### src/rtl/instr_encoder_pkg.sv
// Shared definitions for the instruction encoder: opcodes, FSM states and the
// instruction word field layout used by both the encoder and the decode stage.
package instr_encoder_pkg;

  localparam logic [7:0] OP_LOADI = 8'd0;
  localparam logic [7:0] OP_MOV   = 8'd1;
  localparam logic [7:0] OP_AND   = 8'd2;
  localparam logic [7:0] OP_OR    = 8'd3;
  localparam logic [7:0] OP_ADD   = 8'd4;
  localparam logic [7:0] OP_SUB   = 8'd5;
  localparam logic [7:0] OP_J     = 8'd6;
  localparam logic [7:0] OP_BEQ   = 8'd7;

  localparam int OPCODE_HI = 31;
  localparam int OPCODE_LO = 24;
  localparam int DEST_HI   = 23;
  localparam int DEST_LO   = 16;
  localparam int SRC1_HI   = 15;
  localparam int SRC1_LO   = 8;
  localparam int SRC2_HI   = 7;
  localparam int SRC2_LO   = 0;

  typedef enum logic [2:0] {
    S_IDLE,
    S_ACCEPT,
    S_ENCODE,
    S_WRITE,
    S_DONE
  } state_t;

  typedef struct packed {
    logic [7:0] opcode;
    logic [2:0] rd;
    logic [2:0] rs1;
    logic [2:0] rs2;
    logic [7:0] imm;
    logic       last;
  } instr_t;

endpackage

### src/rtl/instr_encoder_pack.sv
// Combinational packer: maps one symbolic instruction onto the 32-bit
// [OPCODE][DESTINATION][SOURCE1][SOURCE2] word and flags unknown opcodes.
module instr_pack
  import instr_encoder_pkg::*;
(
  input  logic [7:0]  opcode,
  input  logic [2:0]  rd,
  input  logic [2:0]  rs1,
  input  logic [2:0]  rs2,
  input  logic [7:0]  imm,
  output logic [31:0] word,
  output logic        valid
);

  logic [7:0] dest;
  logic [7:0] src1;
  logic [7:0] src2;

  // NOTE: every output of a combinational block gets a default first, so no
  // path through the case can leave a value unassigned and infer a latch.
  always_comb begin
    valid = 1'b1;
    dest  = {5'd0, rd};
    src1  = {5'd0, rs1};
    src2  = {5'd0, rs2};
    unique case (opcode)
      OP_LOADI: begin
        src1 = '0;
        src2 = imm;
      end
      OP_MOV:                         src1 = '0;
      OP_AND, OP_OR, OP_ADD, OP_SUB:  ;
      OP_J: begin
        dest = imm;
        src1 = '0;
        src2 = '0;
      end
      OP_BEQ:                         dest = imm;
      default: begin
        valid = 1'b0;
        dest  = '0;
        src1  = '0;
        src2  = '0;
      end
    endcase

    word                     = '0;
    word[OPCODE_HI:OPCODE_LO] = valid ? opcode : 8'd0;
    word[DEST_HI:DEST_LO]     = dest;
    word[SRC1_HI:SRC1_LO]     = src1;
    word[SRC2_HI:SRC2_LO]     = src2;
  end

endmodule

### src/rtl/instr_encoder.sv
// Instruction encoder / program loader: accepts symbolic instructions over a
// valid/ready handshake and writes packed words to sequential memory words.
module instr_encoder
  import instr_encoder_pkg::*;
#(
  parameter int ADDR_W    = 10,
  parameter int BASE_ADDR = 0
) (
  input  logic              CLK,
  input  logic              RESET,
  input  logic              START,
  input  logic              IN_VALID,
  output logic              IN_READY,
  input  logic [7:0]        IN_OPCODE,
  input  logic [2:0]        IN_RD,
  input  logic [2:0]        IN_RS1,
  input  logic [2:0]        IN_RS2,
  input  logic [7:0]        IN_IMM,
  input  logic              IN_LAST,
  output logic [ADDR_W-1:0] MEM_ADDRESS,
  output logic [31:0]       MEM_WRITEDATA,
  output logic              MEM_WRITE,
  input  logic              MEM_BUSYWAIT,
  output logic [ADDR_W-2:0] INSTR_COUNT,
  output logic [7:0]        ERR_COUNT,
  output logic              ERROR,
  output logic              DONE
);

  localparam logic [ADDR_W-1:0] BASE           = ADDR_W'(BASE_ADDR);
  localparam logic [ADDR_W-1:0] LAST_WORD_ADDR = {{(ADDR_W-2){1'b1}}, 2'b00};

  state_t      state;
  state_t      state_next;
  instr_t      held;
  logic [31:0] packed_word;
  logic        pack_valid;
  logic        session_start;
  logic        write_done;
  logic        reject;
  logic        at_last_word;
  logic        overflow;

  instr_pack u_pack (
    .opcode (held.opcode),
    .rd     (held.rd),
    .rs1    (held.rs1),
    .rs2    (held.rs2),
    .imm    (held.imm),
    .word   (packed_word),
    .valid  (pack_valid)
  );

  assign session_start = START && (state == S_IDLE || state == S_DONE);
  assign write_done    = (state == S_WRITE) && !MEM_BUSYWAIT;
  assign reject        = (state == S_ENCODE) && !pack_valid;
  assign at_last_word  = (MEM_ADDRESS == LAST_WORD_ADDR);
  assign overflow      = at_last_word && !held.last;

  always_comb begin
    state_next = state;
    unique case (state)
      S_IDLE:   if (START) state_next = S_ACCEPT;
      S_ACCEPT: if (IN_VALID) state_next = S_ENCODE;
      S_ENCODE: begin
        if (pack_valid)     state_next = S_WRITE;
        else if (held.last) state_next = S_DONE;
        else                state_next = S_ACCEPT;
      end
      S_WRITE: begin
        if (!MEM_BUSYWAIT) state_next = (held.last || overflow) ? S_DONE : S_ACCEPT;
      end
      S_DONE:   if (START) state_next = S_ACCEPT;
      default:  state_next = S_IDLE;
    endcase
  end

  // NOTE: all sequential state uses non-blocking assignments so every register
  // samples pre-edge values, independent of statement order.
  always_ff @(posedge CLK) begin
    if (RESET) begin
      state         <= S_IDLE;
      IN_READY      <= 1'b0;
      MEM_WRITE     <= 1'b0;
      DONE          <= 1'b0;
      ERROR         <= 1'b0;
      MEM_ADDRESS   <= BASE;
      MEM_WRITEDATA <= '0;
      INSTR_COUNT   <= '0;
      ERR_COUNT     <= '0;
    end else begin
      state     <= state_next;
      IN_READY  <= (state_next == S_ACCEPT);
      MEM_WRITE <= (state_next == S_WRITE);
      DONE      <= (state_next == S_DONE);
      ERROR     <= reject || (write_done && overflow);

      if (state == S_ENCODE && pack_valid) MEM_WRITEDATA <= packed_word;

      if (session_start) begin
        MEM_ADDRESS <= BASE;
        INSTR_COUNT <= '0;
        ERR_COUNT   <= '0;
      end

      if (write_done) begin
        INSTR_COUNT <= INSTR_COUNT + (ADDR_W-1)'(1);
        // The top word is terminal: the address parks there rather than wrapping.
        if (!at_last_word) MEM_ADDRESS <= MEM_ADDRESS + ADDR_W'(4);
      end

      if (reject && ERR_COUNT != 8'hFF) ERR_COUNT <= ERR_COUNT + 8'd1;
    end
  end

  // NOTE: the latched instruction is pure datapath and is only read after
  // ACCEPT has loaded it, so it carries no reset.
  always_ff @(posedge CLK) begin
    if (state == S_ACCEPT && IN_VALID) begin
      held.opcode <= IN_OPCODE;
      held.rd     <= IN_RD;
      held.rs1    <= IN_RS1;
      held.rs2    <= IN_RS2;
      held.imm    <= IN_IMM;
      held.last   <= IN_LAST;
    end
  end

endmodule

### config.mk
export PLATFORM = ihp-sg13g2
export DESIGN_NAME = instr_encoder
export DESIGN_NICKNAME = d
export VERILOG_FILES = /design/src/rtl/instr_encoder_pkg.sv /design/src/rtl/instr_encoder_pack.sv /design/src/rtl/instr_encoder.sv
export SDC_FILE = /design/constraint.sdc
export NUM_CORES = 1
export LEC_CHECK = 0
export BUFFER_PORTS_ARGS = -buffer_cell sg13g2_buf_4
export CORE_MARGIN = 35
export CORE_UTILIZATION = 58
export DETAILED_ROUTE_END_ITERATION = 10
export MAX_ROUTING_LAYER = Metal4
export PLACE_DENSITY_LB_ADDON = 0.2
export SYNTH_ARGS = -nofsm -noshare
export SYNTH_HDL_FRONTEND = slang
export SYNTH_SLANG_ARGS = --single-unit
### constraint.sdc
create_clock -name CLK -period 3.2 [get_ports CLK]
set_input_delay 0.32 -clock CLK [delete_from_list [all_inputs] [get_ports CLK]]
set_output_delay 0.32 -clock CLK [all_outputs]
set_load 0.1 [all_outputs]
[Yosys cells after proc, flatten, opt, wreduce, memory -nomap -nowiden]
Cells that the tools add are included.
Cells by class
  $add $sub $neg: 3
  equality and inequality tests: 16
  muxes and demuxes: 19
  reduce and logical (&&, ||, !) cells: 24
Operator list (number)
  $eq 8x3->1 const B: 4
  $pmux 8 s2: 2
  $mux 10: 3
  $mux 8: 3
  $mux 3: 7
  $mux 9: 2
  $eq 8x2->1 const B: 2
  $pmux 3 s4: 1
  $reduce_or 6->1: 2
  $add 10x3->10 const B: 1
  $eq 10x10->1 const B: 1
  $add 9x1->9 const B: 1
  $eq 3x2->1 const B: 3
  $add 8x1->8 const B: 1
  $eq 8x1->1 const B: 1
  $logic_and 1x1->1: 8
  $logic_not 8->1: 1
  $ne 8x8->1 const B: 1
  $reduce_or 8->1: 1
  $eq 3x1->1 const B: 2
  $eq 3x3->1 const B: 2
  $reduce_or 5->1: 1
  $reduce_bool 2->1: 2
  $reduce_or 2->1: 2
  4 further kinds: 8
Storage, ports and cells
  register bits: 92
  input bits: 31
  output and inout bits: 63
  word-level logic and storage cells: 77

[Depth between registers and ports, before layout]
Gate-level depths: netlist of run 1.
  depth in word-level cells: 7
  gate-level depth with buffers: 7

[By module]
A second synthesis of run 1 with hierarchy kept.
Second synthesis, totals
  cell total of the unflattened synthesis: 481
  area total of the unflattened synthesis: 8284.2 um^2
Modules (own cells, without submodules)
  instr_encoder: instances 1, cells each 416, area each 7676.5 um^2, seq. area each 4458.0 um^2
  instr_pack: instances 1, cells each 65, area each 607.7 um^2, seq. area each 0.0 um^2

[Worst setup path after synthesis of run 1]
Ideal clock, no wire load.
  kind: register to register
  from: reg MEM_ADDRESS[2]
  to: reg ERROR
  library setup time: 0.117 ns
  arrival: 1.441 ns
  data required time: 3.083 ns
  setup slack: 1.643 ns
  cell stages (with the launch flop): 7
  buffers on the path: 1
  period minus slack after synthesis: 1.557 ns
  path through: dfrbpq_1 and3_2 nand4_1 or3_1 buf_4 o21ai_1 and2_1
On the way
  cells in the longest elaborated chain, start to end: 4
Ends and longest elaborated chain
  start: declaration: RTL line instr_encoder.sv:20  | output logic [ADDR_W-1:0] MEM_ADDRESS,
  start signal: assignment: RTL line instr_encoder.sv:109  | if (!at_last_word) MEM_ADDRESS <= MEM_ADDRESS + ADDR_W'(4);
  $eq 10x10->1: RTL line instr_encoder.sv:57  | assign at_last_word = (MEM_ADDRESS == LAST_WORD_ADDR);
  $logic_and 1x1->1: RTL line instr_encoder.sv:58  | assign overflow = at_last_word && !held.last;
  $logic_and 1x1->1: RTL line instr_encoder.sv:96  | ERROR <= reject || (write_done && overflow);
  $logic_or 1x1->1: RTL line instr_encoder.sv:96
  end signal: assignment: RTL line instr_encoder.sv:96
  end: declaration: RTL line instr_encoder.sv:26  | output logic ERROR,
No other way between the ends.
A chain may end at the register's enable or synchronous reset.

==> results of run 1 <==
==> per-layer routing <==
metal / wire, microns / vias up / GRT usage
Metal5: 0 / - / -
Metal4: 371 / 0 / 0
Metal3: 6890 / 93 / 0.102
Metal2: 7990 / 1432 / 0.159
Metal1: - / 1704 / -
==> power by group <==
part | switching (mW) | total, mW | internal, mW
registers | 0.0610 | 1.59 | 1.53
logic | 0.153 | 0.285 | 0.132
clock network | 0.273 | 0.663 | 0.391
==> worst min-delay path by stage <==
| stage | from | endpoint | slack, ns | depth (start not counted) |
|---|---|---|---|---|
| final | IN_OPCODE[0] | held[18] | 0.16 | 3 |
| after global routing | IN_OPCODE[0] | held[18] | 0.15 | 3 |
| after CTS | IN_OPCODE[0] | held[18] | 0.15 | 3 |
| after detailed placement | INSTR_COUNT[3] | INSTR_COUNT[3] | 0.29 | 1 |
| after global placement | MEM_ADDRESS[0] | MEM_ADDRESS[0] | 0.28 | 1 |
| after floorplan | held[14] | MEM_WRITEDATA[10] | 0.28 | 2 |
==> cell usage in the layout (no fill, tap or decap), drive strengths merged, types with 10 or more instances in the layout <==
| cell | instances |
|---|---|
| tielo | 10 |
| o21ai | 25 |
| dfrbpq | 81 |
| buf | 122 |
| inv | 32 |
| tiehi | 81 |
| and2 | 10 |
| mux2 | 32 |
| nand3 | 29 |
| nand2 | 35 |
| a21oi | 41 |
| nor2 | 28 |
==> area by class of cell <==
type | count | area (sq um) | area share
tie cells | 91 | 660 | 0.0714
repair buffers | 105 | 1360 | 0.147
clock inverters | 15 | 81.6 | 0.00882
flip-flops and latches | 81 | 3970 | 0.429
multi-input cells | 262 | 2700 | 0.291
clock buffers | 17 | 392 | 0.0423
inverters | 17 | 92.5 | 0.0100
==> cells in the mapped netlist (2+ instances only) <==
cell / instances / area share
nor4_1: 3 / 0.0047
nor3_1: 9 / 0.012
a21o_1: 4 / 0.0073
xnor2_1: 3 / 0.0062
nand4_1: 6 / 0.0093
mux2_1: 31 / 0.080
a22oi_1: 7 / 0.011
or4_1: 2 / 0.0041
dfrbpq_1: 81 / 0.57
a221oi_1: 4 / 0.0083
inv_1: 17 / 0.013
o21ai_1: 25 / 0.032
nand3_1: 29 / 0.038
or2_1: 9 / 0.012
nor2b_1: 5 / 0.0065
and2_1: 10 / 0.013
nand2b_1: 2 / 0.0026
nor2_1: 27 / 0.028
buf_1: 22 / 0.023
a21oi_1: 40 / 0.052
buf_2: 6 / 0.0078
nand2_1: 35 / 0.036
nand3b_1: 3 / 0.0054
==> flip-flops by register name, indices dropped and copies added, names as in the netlist <==
name / count
held: 26
MEM_WRITEDATA: 22
MEM_ADDRESS: 10
INSTR_COUNT: 9
ERR_COUNT: 8
state: 2
DONE: 1
ERROR: 1
IN_READY: 1
MEM_WRITE: 1
==> cell families (layout without fill, tap and decap cells) <==
group,Yosys count,count (layout),share of synthesized area
xor+xnor,3,3,0.00622
simple gates,146,146,0.183
flops,81,81,0.567
other cells,2,91,0.00207
compound gates,81,81,0.113
mux,32,32,0.0832
buf+inv,46,154,0.0459
==> worst reg2reg max path: cells and delay by family, from the launching register on <==
| family | cells | stage delay (ns) |
|---|---|---|
| buffers and inverters | 2 | 0.35 |
| AOI/OAI and AO/OA | 2 | 0.18 |
| and+or+nand+nor | 2 | 0.46 |
| DFF | 1 | 0.21 |
| muxes | 1 | 0.21 |
==> per-stage QoR <==
step | cell area, sq um | hold WS [ns] | instances
after floorplan | 7650 | 0.282 | 480
final | 9260 | 0.163 | 588
after CTS | 9260 | 0.152 | 588
after global placement | 8780 | 0.280 | 556
after global routing | 9260 | 0.146 | 588
after detailed placement | 8780 | 0.292 | 556
==> metrics.yaml, run 1 <==
route:
  route.vias.total: 3229
  wirelength_mm: 15.2
  dr.pass1.iters: 4
  drt_iter0_markers: 174
  drc: 0
  routedWlPerCell_microns: 25.9
  final_antenna_net_count: 0
  avgViaCountPerCell: 5.49
layout:
  num-nets-final: 606
  antenna_cells: 0
  area_growth_pct: 32.2
  fill_cells: 456
  drive_gt1_frac: 0.179
  utilization: 0.799
yosys:
  synth.avg_cell_area_sq_um: 17.9
  yosysSeqAreaShare: 0.567
  synthesis.instances: 391
  ys_seq_elements: 81
  ys_types: 34
  yosys_warnings: 1
  mappedNetlistArea_sq_um: 7000
  synth-main-ff-cell: "dfrbpq_1"
clock_network:
  cts_setup_buffers: 0
  cts-buffers-inserted: 17
  clkLatencyLatePin_ns: 0.33
  clock_sinks: 81
  cts_buffer_depth: 2
  cts_hold_buffers: 0
  clk_pin_slew_worst_paths_ns: 0.04
  cts_resized: 0
  cts_tree: "done"
  htreeDepth: 4
  cts_root_buf: "buf_4"
worst_setup_path:
  r2r_start: "DONE"
  r2r_slack_ns: 1.67
  slowest_stage: "nand3b_1"
  required_ns: 3.41
  cp.depth: 7
  crit_buf_inv: 2
  cp_slowest_stage_delay_ns: 0.28
  cp_cell_sequence: "nand3b_1, nor2_2, buf_1, buf_1, mux2_1, a22oi_1, a21oi_1"
  path_class: "reg -> reg"
  crit_end: "MEM_ADDRESS[4]"
  r2r_end: "MEM_ADDRESS[4]"
  worst_r2r_path_depth: 7
  critPathMaxFanout: 8
  critical-path-top-delay-family: "simple AND/OR/NAND/NOR gates"
  cp-start-kind: "register"
  critPathLaunch: "DONE"
  crit_path_end_kind: "register"
  arrival_ns: 1.74
  path_common_cell: "buf_1"
sta:
  slew_viol_final: 0
  drv_fanout: 1
  fmax_mhz: 652
  finClkSkew_ns: 0.00421
  fin_crit_sh: 0.480
  rsz0062_at_grt: "no"
  finalSetupViolCount: 0
  finalHoldViolCount: 0
  finalWorstSetupSlack_ns: 1.67
  maxSlewHeadroom: 0.845
  finalCriticalPeriod_ns: 1.53
  tightest_slew_ns: 0.388
  fin_tns_setup_ns: 0
floorplan:
  num_rows: 28
  start_util: 0.604
  die_y_microns: 180
  die_x_microns: 180
  core_sq_um: 11600
  die_area_sq_um: 32300
  nWellTaps: 0
  pin_count: 94
pwr:
  p_total_mw: 2.54
  leakage_nw: 213
  power_density_nw_per_um2: 274
  peakVddDrop_v: 0.00359
grt:
  antenna_found_initial: 0
  grt_usage: 0.0882
  grt_pass1_vias: 3245
  grt_pass1_wl_mm: 22.7
  grt_max_degree: 17
  grt_overflow_total: 0
placement:
  gp_congestion: 0.655
  pre_cts_slack_ns: 1.72
  portBuffers: 83
  dpl.hpwl_mm: 12.4
status:
  violations: "max-fanout violations"
  status: "complete, but fails checks"
flow_run:
  drv_cap: 0
hold_path:
  hold_path.class: "in -> reg"
(Power assumes the default switching activity.)
==> run 2: changes to the inputs <==
Settings changed: CORE_UTILIZATION 58 to 49.
Clock period 3.2 ns to 1.4 ns, I/O delays scaled along.
==> metrics.yaml, run 2 (synthesis results as in run 1) <==
clock_network:
  cts-buffers-inserted: 17
  cts_buffer_depth: 2
  clkLatencyLatePin_ns: 0.34
  clk_pin_slew_worst_paths_ns: 0.03
  htreeDepth: 4
  cts_tree: "done"
  cts_root_buf: "buf_4"
  cts_resized: 0
  clock_sinks: 81
layout:
  top_register: "held"
  antenna_cells: 0
  largest_reg_flops: 26
  area_growth_pct: 39.3
  top_regs: "held x26, MEM_WRITEDATA x22, MEM_ADDRESS x10"
  final_area_sq_um: 9750
  final_cell_mix: "buf_4 (84), tiehi (81), dfrbpq_1 (74), a21oi_1 (40), nand2_1 (35)"
  final_common_cell: "buf_4"
  num-nets-final: 639
  drive_gt1_frac: 0.182
  utilization: 0.723
  stdcell_count: 621
worst_setup_path:
  critPathMaxFanout: 8
  crit_path_end_kind: "register"
  arrival_ns: 1.50
  cp-start-kind: "register"
  path_class: "reg -> reg"
  required_ns: 1.60
floorplan:
  die_y_microns: 190
  die_x_microns: 190
  core_sq_um: 13500
  start_util: 0.519
  pin_count: 94
  num_rows: 30
  nWellTaps: 0
  die_area_sq_um: 35900
status:
  violations: "max-fanout violations"
  status: "complete, but fails checks"
sta:
  fmax_mhz: 770
  finalSetupViolCount: 0
  slew_viol_final: 0
  fin_crit_sh: 0.927
  finClkSkew_ns: 0.00626
  drv_fanout: 1
  tightest_slew_ns: 0.405
  finalHoldViolCount: 0
  fin_tns_setup_ns: 0
  rsz0062_at_grt: "no"
  maxSlewHeadroom: 0.838
  finalCriticalPeriod_ns: 1.30
route:
  wirelength_mm: 15.7
  final_antenna_net_count: 0
  route.vias.total: 3290
  routedWlPerCell_microns: 25.3
  drc: 0
  avgViaCountPerCell: 5.30
  drt_iter0_markers: 157
  dr.pass1.iters: 4
placement:
  dpl.hpwl_mm: 12.7
  gp_congestion: 0.640
  portBuffers: 83
  place_area_sq_um: 8840
  dpl.cell_count: 562
pwr:
  power_density_nw_per_um2: 602
  leakage_nw: 301
  peakVddDrop_v: 0.00624
  p_total_mw: 5.87
hold_path:
  hold_path.class: "in -> reg"
grt:
  antenna_found_initial: 0
  grt_max_degree: 17
  grt_pass1_vias: 3532
  grt_overflow_total: 0
  grt_usage: 0.0816
  grt_pass1_wl_mm: 24.3
flow_run:
  drv_cap: 0
==> run 2: critical path, cell delays in order (launching register included) <==
cell and delay [ns]:
dfrbpq_1 0.22, nand3b_1 0.23, nor2_2 0.20, buf_1 0.21, buf_1 0.15, nand2_1 0.07
o21ai_1 0.10
==> run 2: power breakdown <==
group,total (mW),switching [mW],internal [mW]
clock network,1.53,0.638,0.894
registers,3.63,0.137,3.50
logic,0.706,0.361,0.344
==> run 2: path summary, 6_finish.rpt <==
path	startpoint	end	slack [ns]	cells past startpoint
setup / recovery	state[1]	MEM_ADDRESS[2]	0.10	6
hold / removal	MEM_BUSYWAIT	IN_READY	0.07	3
setup reg to reg	state[1]	MEM_ADDRESS[2]	0.10	6
hold reg to reg	INSTR_COUNT[3]	INSTR_COUNT[3]	0.29	1
==> run 2: timing repair <==
action,CTS,global route
setup buffers,0,0
endpoints found under the setup margin,0,0
hold buffers,27,0
hold endpoints to repair,29,0
==> run 2: per-layer routing <==
metal	vias up	track usage	wire length, microns
Metal1	1773	-	-
Metal2	1453	0.148	8690
Metal3	64	0.0929	6740
Metal4	0	0.00108	272
Metal5	-	-	0
==> run 2: cell type report <==
| cell class | instances | area [sq um] |
|---|---|---|
| sequential | 81 | 3980 |
| fill | 623 | 3740 |
| multi-input combinational | 262 | 2700 |
| timing repair buffer | 138 | 1850 |
| tie | 91 | 660 |
| clock buffer | 17 | 392 |
| inverter | 17 | 92.5 |
| clock inverter | 15 | 81.6 |
==> run 2: per-stage QoR <==
step	setup WS, ns	hold WS [ns]
after CTS	0.120	0.0574
after global routing	0.00212	0.0501
after floorplan	0.0301	0.236
after global placement	0.169	0.279
final	0.102	0.0657
after detailed placement	0.127	0.286
==> run 3: changes to the inputs <==
Settings changed: CELL_PAD_IN_SITES_DETAIL_PLACEMENT from default to 0, CELL_PAD_IN_SITES_GLOBAL_PLACEMENT from default to 1, CORE_UTILIZATION 49 to 46.
Clock period 1.4 ns to 1.6 ns, I/O delays scaled along.
==> metrics.yaml, run 3 (synthesis results as in run 1) <==
layout:
  top_register: "held"
  largest_reg_flops: 26
  area_growth_pct: 38.2
  drive_gt1_frac: 0.177
  top_regs: "held x26, MEM_WRITEDATA x22, MEM_ADDRESS x10"
  antenna_cells: 0
  regArea_sq_um: 3970
  final_cell_mix: "buf_4 (84), dfrbpq_1 (81), tiehi (81), a21oi_1 (40), nand2_1 (35)"
  multi_input_area_sq_um: 2700
  fill_cells: 690
  final_common_cell: "buf_4"
  num-nets-final: 633
worst_setup_path:
  critical-path-top-delay-family: "simple AND/OR/NAND/NOR gates"
  r2r_end: "MEM_ADDRESS[6]"
  required_ns: 1.80
  arrival_ns: 1.54
  crit_buf_inv: 1
  critPathMaxFanout: 8
  cp_slowest_stage_delay_ns: 0.25
  crit_path_end_kind: "register"
  slowest_stage: "nand3b_1"
  cp-start-kind: "register"
  path_class: "reg -> reg"
  cp.depth: 6
  crit_end: "MEM_ADDRESS[6]"
  r2r_start: "state[1]"
  r2r_slack_ns: 0.27
  cp_cell_sequence: "nand3b_1, nor2_2, buf_2, nand3_1, mux2_1, a21oi_1"
  worst_r2r_path_depth: 6
  critPathLaunch: "state[1]"
route:
  dr_wl_metal3_mm: 6.50
  dr.pass1.iters: 4
  wirelength_mm: 15.4
  final_antenna_net_count: 0
  drc: 0
  routedWlPerCell_microns: 25.0
  route.vias.total: 3252
  metal4_length_microns: 367
  drt_iter0_markers: 81
  avgViaCountPerCell: 5.29
  wl_metal2_mm: 8.51
clock_network:
  cts_tree: "done"
  cts_resized: 0
  clk_pin_slew_worst_paths_ns: 0.03
  cts_buffer_depth: 2
  cts-buffers-inserted: 17
  cts_setup_buffers: 0
  clkLatencyLatePin_ns: 0.33
  clock_sinks: 81
  htreeDepth: 4
  cts_root_buf: "buf_4"
pwr:
  p_total_mw: 5.11
  swShare: 0.190
  p_int_mw: 4.14
  pwr-share-comb: 0.119
  pwr-share-seq: 0.622
  p_switching_mw: 0.971
  clkPwrFrac: 0.259
  leakage_nw: 364
  peakVddDrop_v: 0.00373
  power_density_nw_per_um2: 528
sta:
  finClkSkew_ns: 0.00347
  tightest_slew_ns: 0.380
  fin_crit_sh: 0.833
  finalCriticalPeriod_ns: 1.33
  fmax_mhz: 750
  fin_tns_setup_ns: 0
  maxSlewHeadroom: 0.849
  finalSetupViolCount: 0
  rsz0062_at_grt: "no"
  finalHoldViolCount: 0
  slew_viol_final: 0
  drv_fanout: 1
floorplan:
  die_area_sq_um: 37400
  start_util: 0.486
  nWellTaps: 0
  die_x_microns: 193
  die_y_microns: 193
  core_sq_um: 14400
  pin_count: 94
  num_rows: 31
placement:
  portBuffers: 83
  gp_congestion: 0.645
  dpl.hpwl_mm: 12.4
grt:
  grt_overflow_total: 0
  grt_usage: 0.0758
  grt_max_degree: 17
  grt_pass1_vias: 3236
  grt_pass1_wl_mm: 22.7
  antenna_found_initial: 0
status:
  status: "complete, but fails checks"
  violations: "max-fanout violations"
hold_path:
  hold_path.class: "in -> reg"
flow_run:
  drv_cap: 0
run 3: changes by cell type in the layout (fill, tap and decap cells not counted), sizes merged:
cell / delta
buf: -1
dlygate4sd3: -5
run 3: timing repair:
item / CTS / global route
hold buffers: 2 / 20
setup endpoints to repair: 0 / 0
endpoints found under the hold margin: 2 / 20
run 3: routing by layer:
layer | up-vias | GRT usage | part of all wire
Metal1 | 1763 | - | -
Metal2 | 1431 | 0.142 | 0.55
Metal3 | 58 | 0.0832 | 0.42
Metal4 | 0 | 0 | 0.024
Metal5 | - | - | 0
run 3: worst min-delay path by stage:
stage | start | to | cells after the start
after floorplan | IN_OPCODE[0] | held[18] | 2
after global placement | MEM_ADDRESS[0] | MEM_ADDRESS[0] | 1
after detailed placement | MEM_ADDRESS[0] | MEM_ADDRESS[0] | 1
after CTS | IN_RS1[2] | held[14] | 2
after global routing | IN_OPCODE[3] | held[21] | 2
final | IN_OPCODE[4] | held[22] | 2
run 3: cell type report:
class / count / area share
tie: 91 / 0.0683
clock buffer: 17 / 0.0405
multi-input combinational: 262 / 0.279
sequential: 81 / 0.410
timing repair buffer: 132 / 0.184
inverter: 17 / 0.00957
clock inverter: 15 / 0.00844
run 3: power by group through the flow:
stage / clock [mW] / sequential [mW] / combinational [mW]
floorplan: 0 / 3.19 / 0.418
CTS: 1.36 / 3.18 / 0.574
global placement: 0 / 3.20 / 0.563
global route: 1.44 / 3.20 / 0.664
detailed placement: 0 / 3.21 / 0.568
finish: 1.32 / 3.18 / 0.608
run 3: stage by stage:
stage          instance area, sq um  instances   util  worst slack [ns]  hold slack (ns)
2_1_floorplan                  7650        480      -            0.0425            0.256
3_3_place_gp                   8840        561  0.614             0.338            0.279
3_5_place_dp                   8840        561  0.614             0.302            0.285
4_1_cts                        9350        595  0.649             0.268          0.00113
5_1_grt                        9670        615  0.672             0.145         0.000525
6_report                       9670        615  0.672             0.267           0.0226
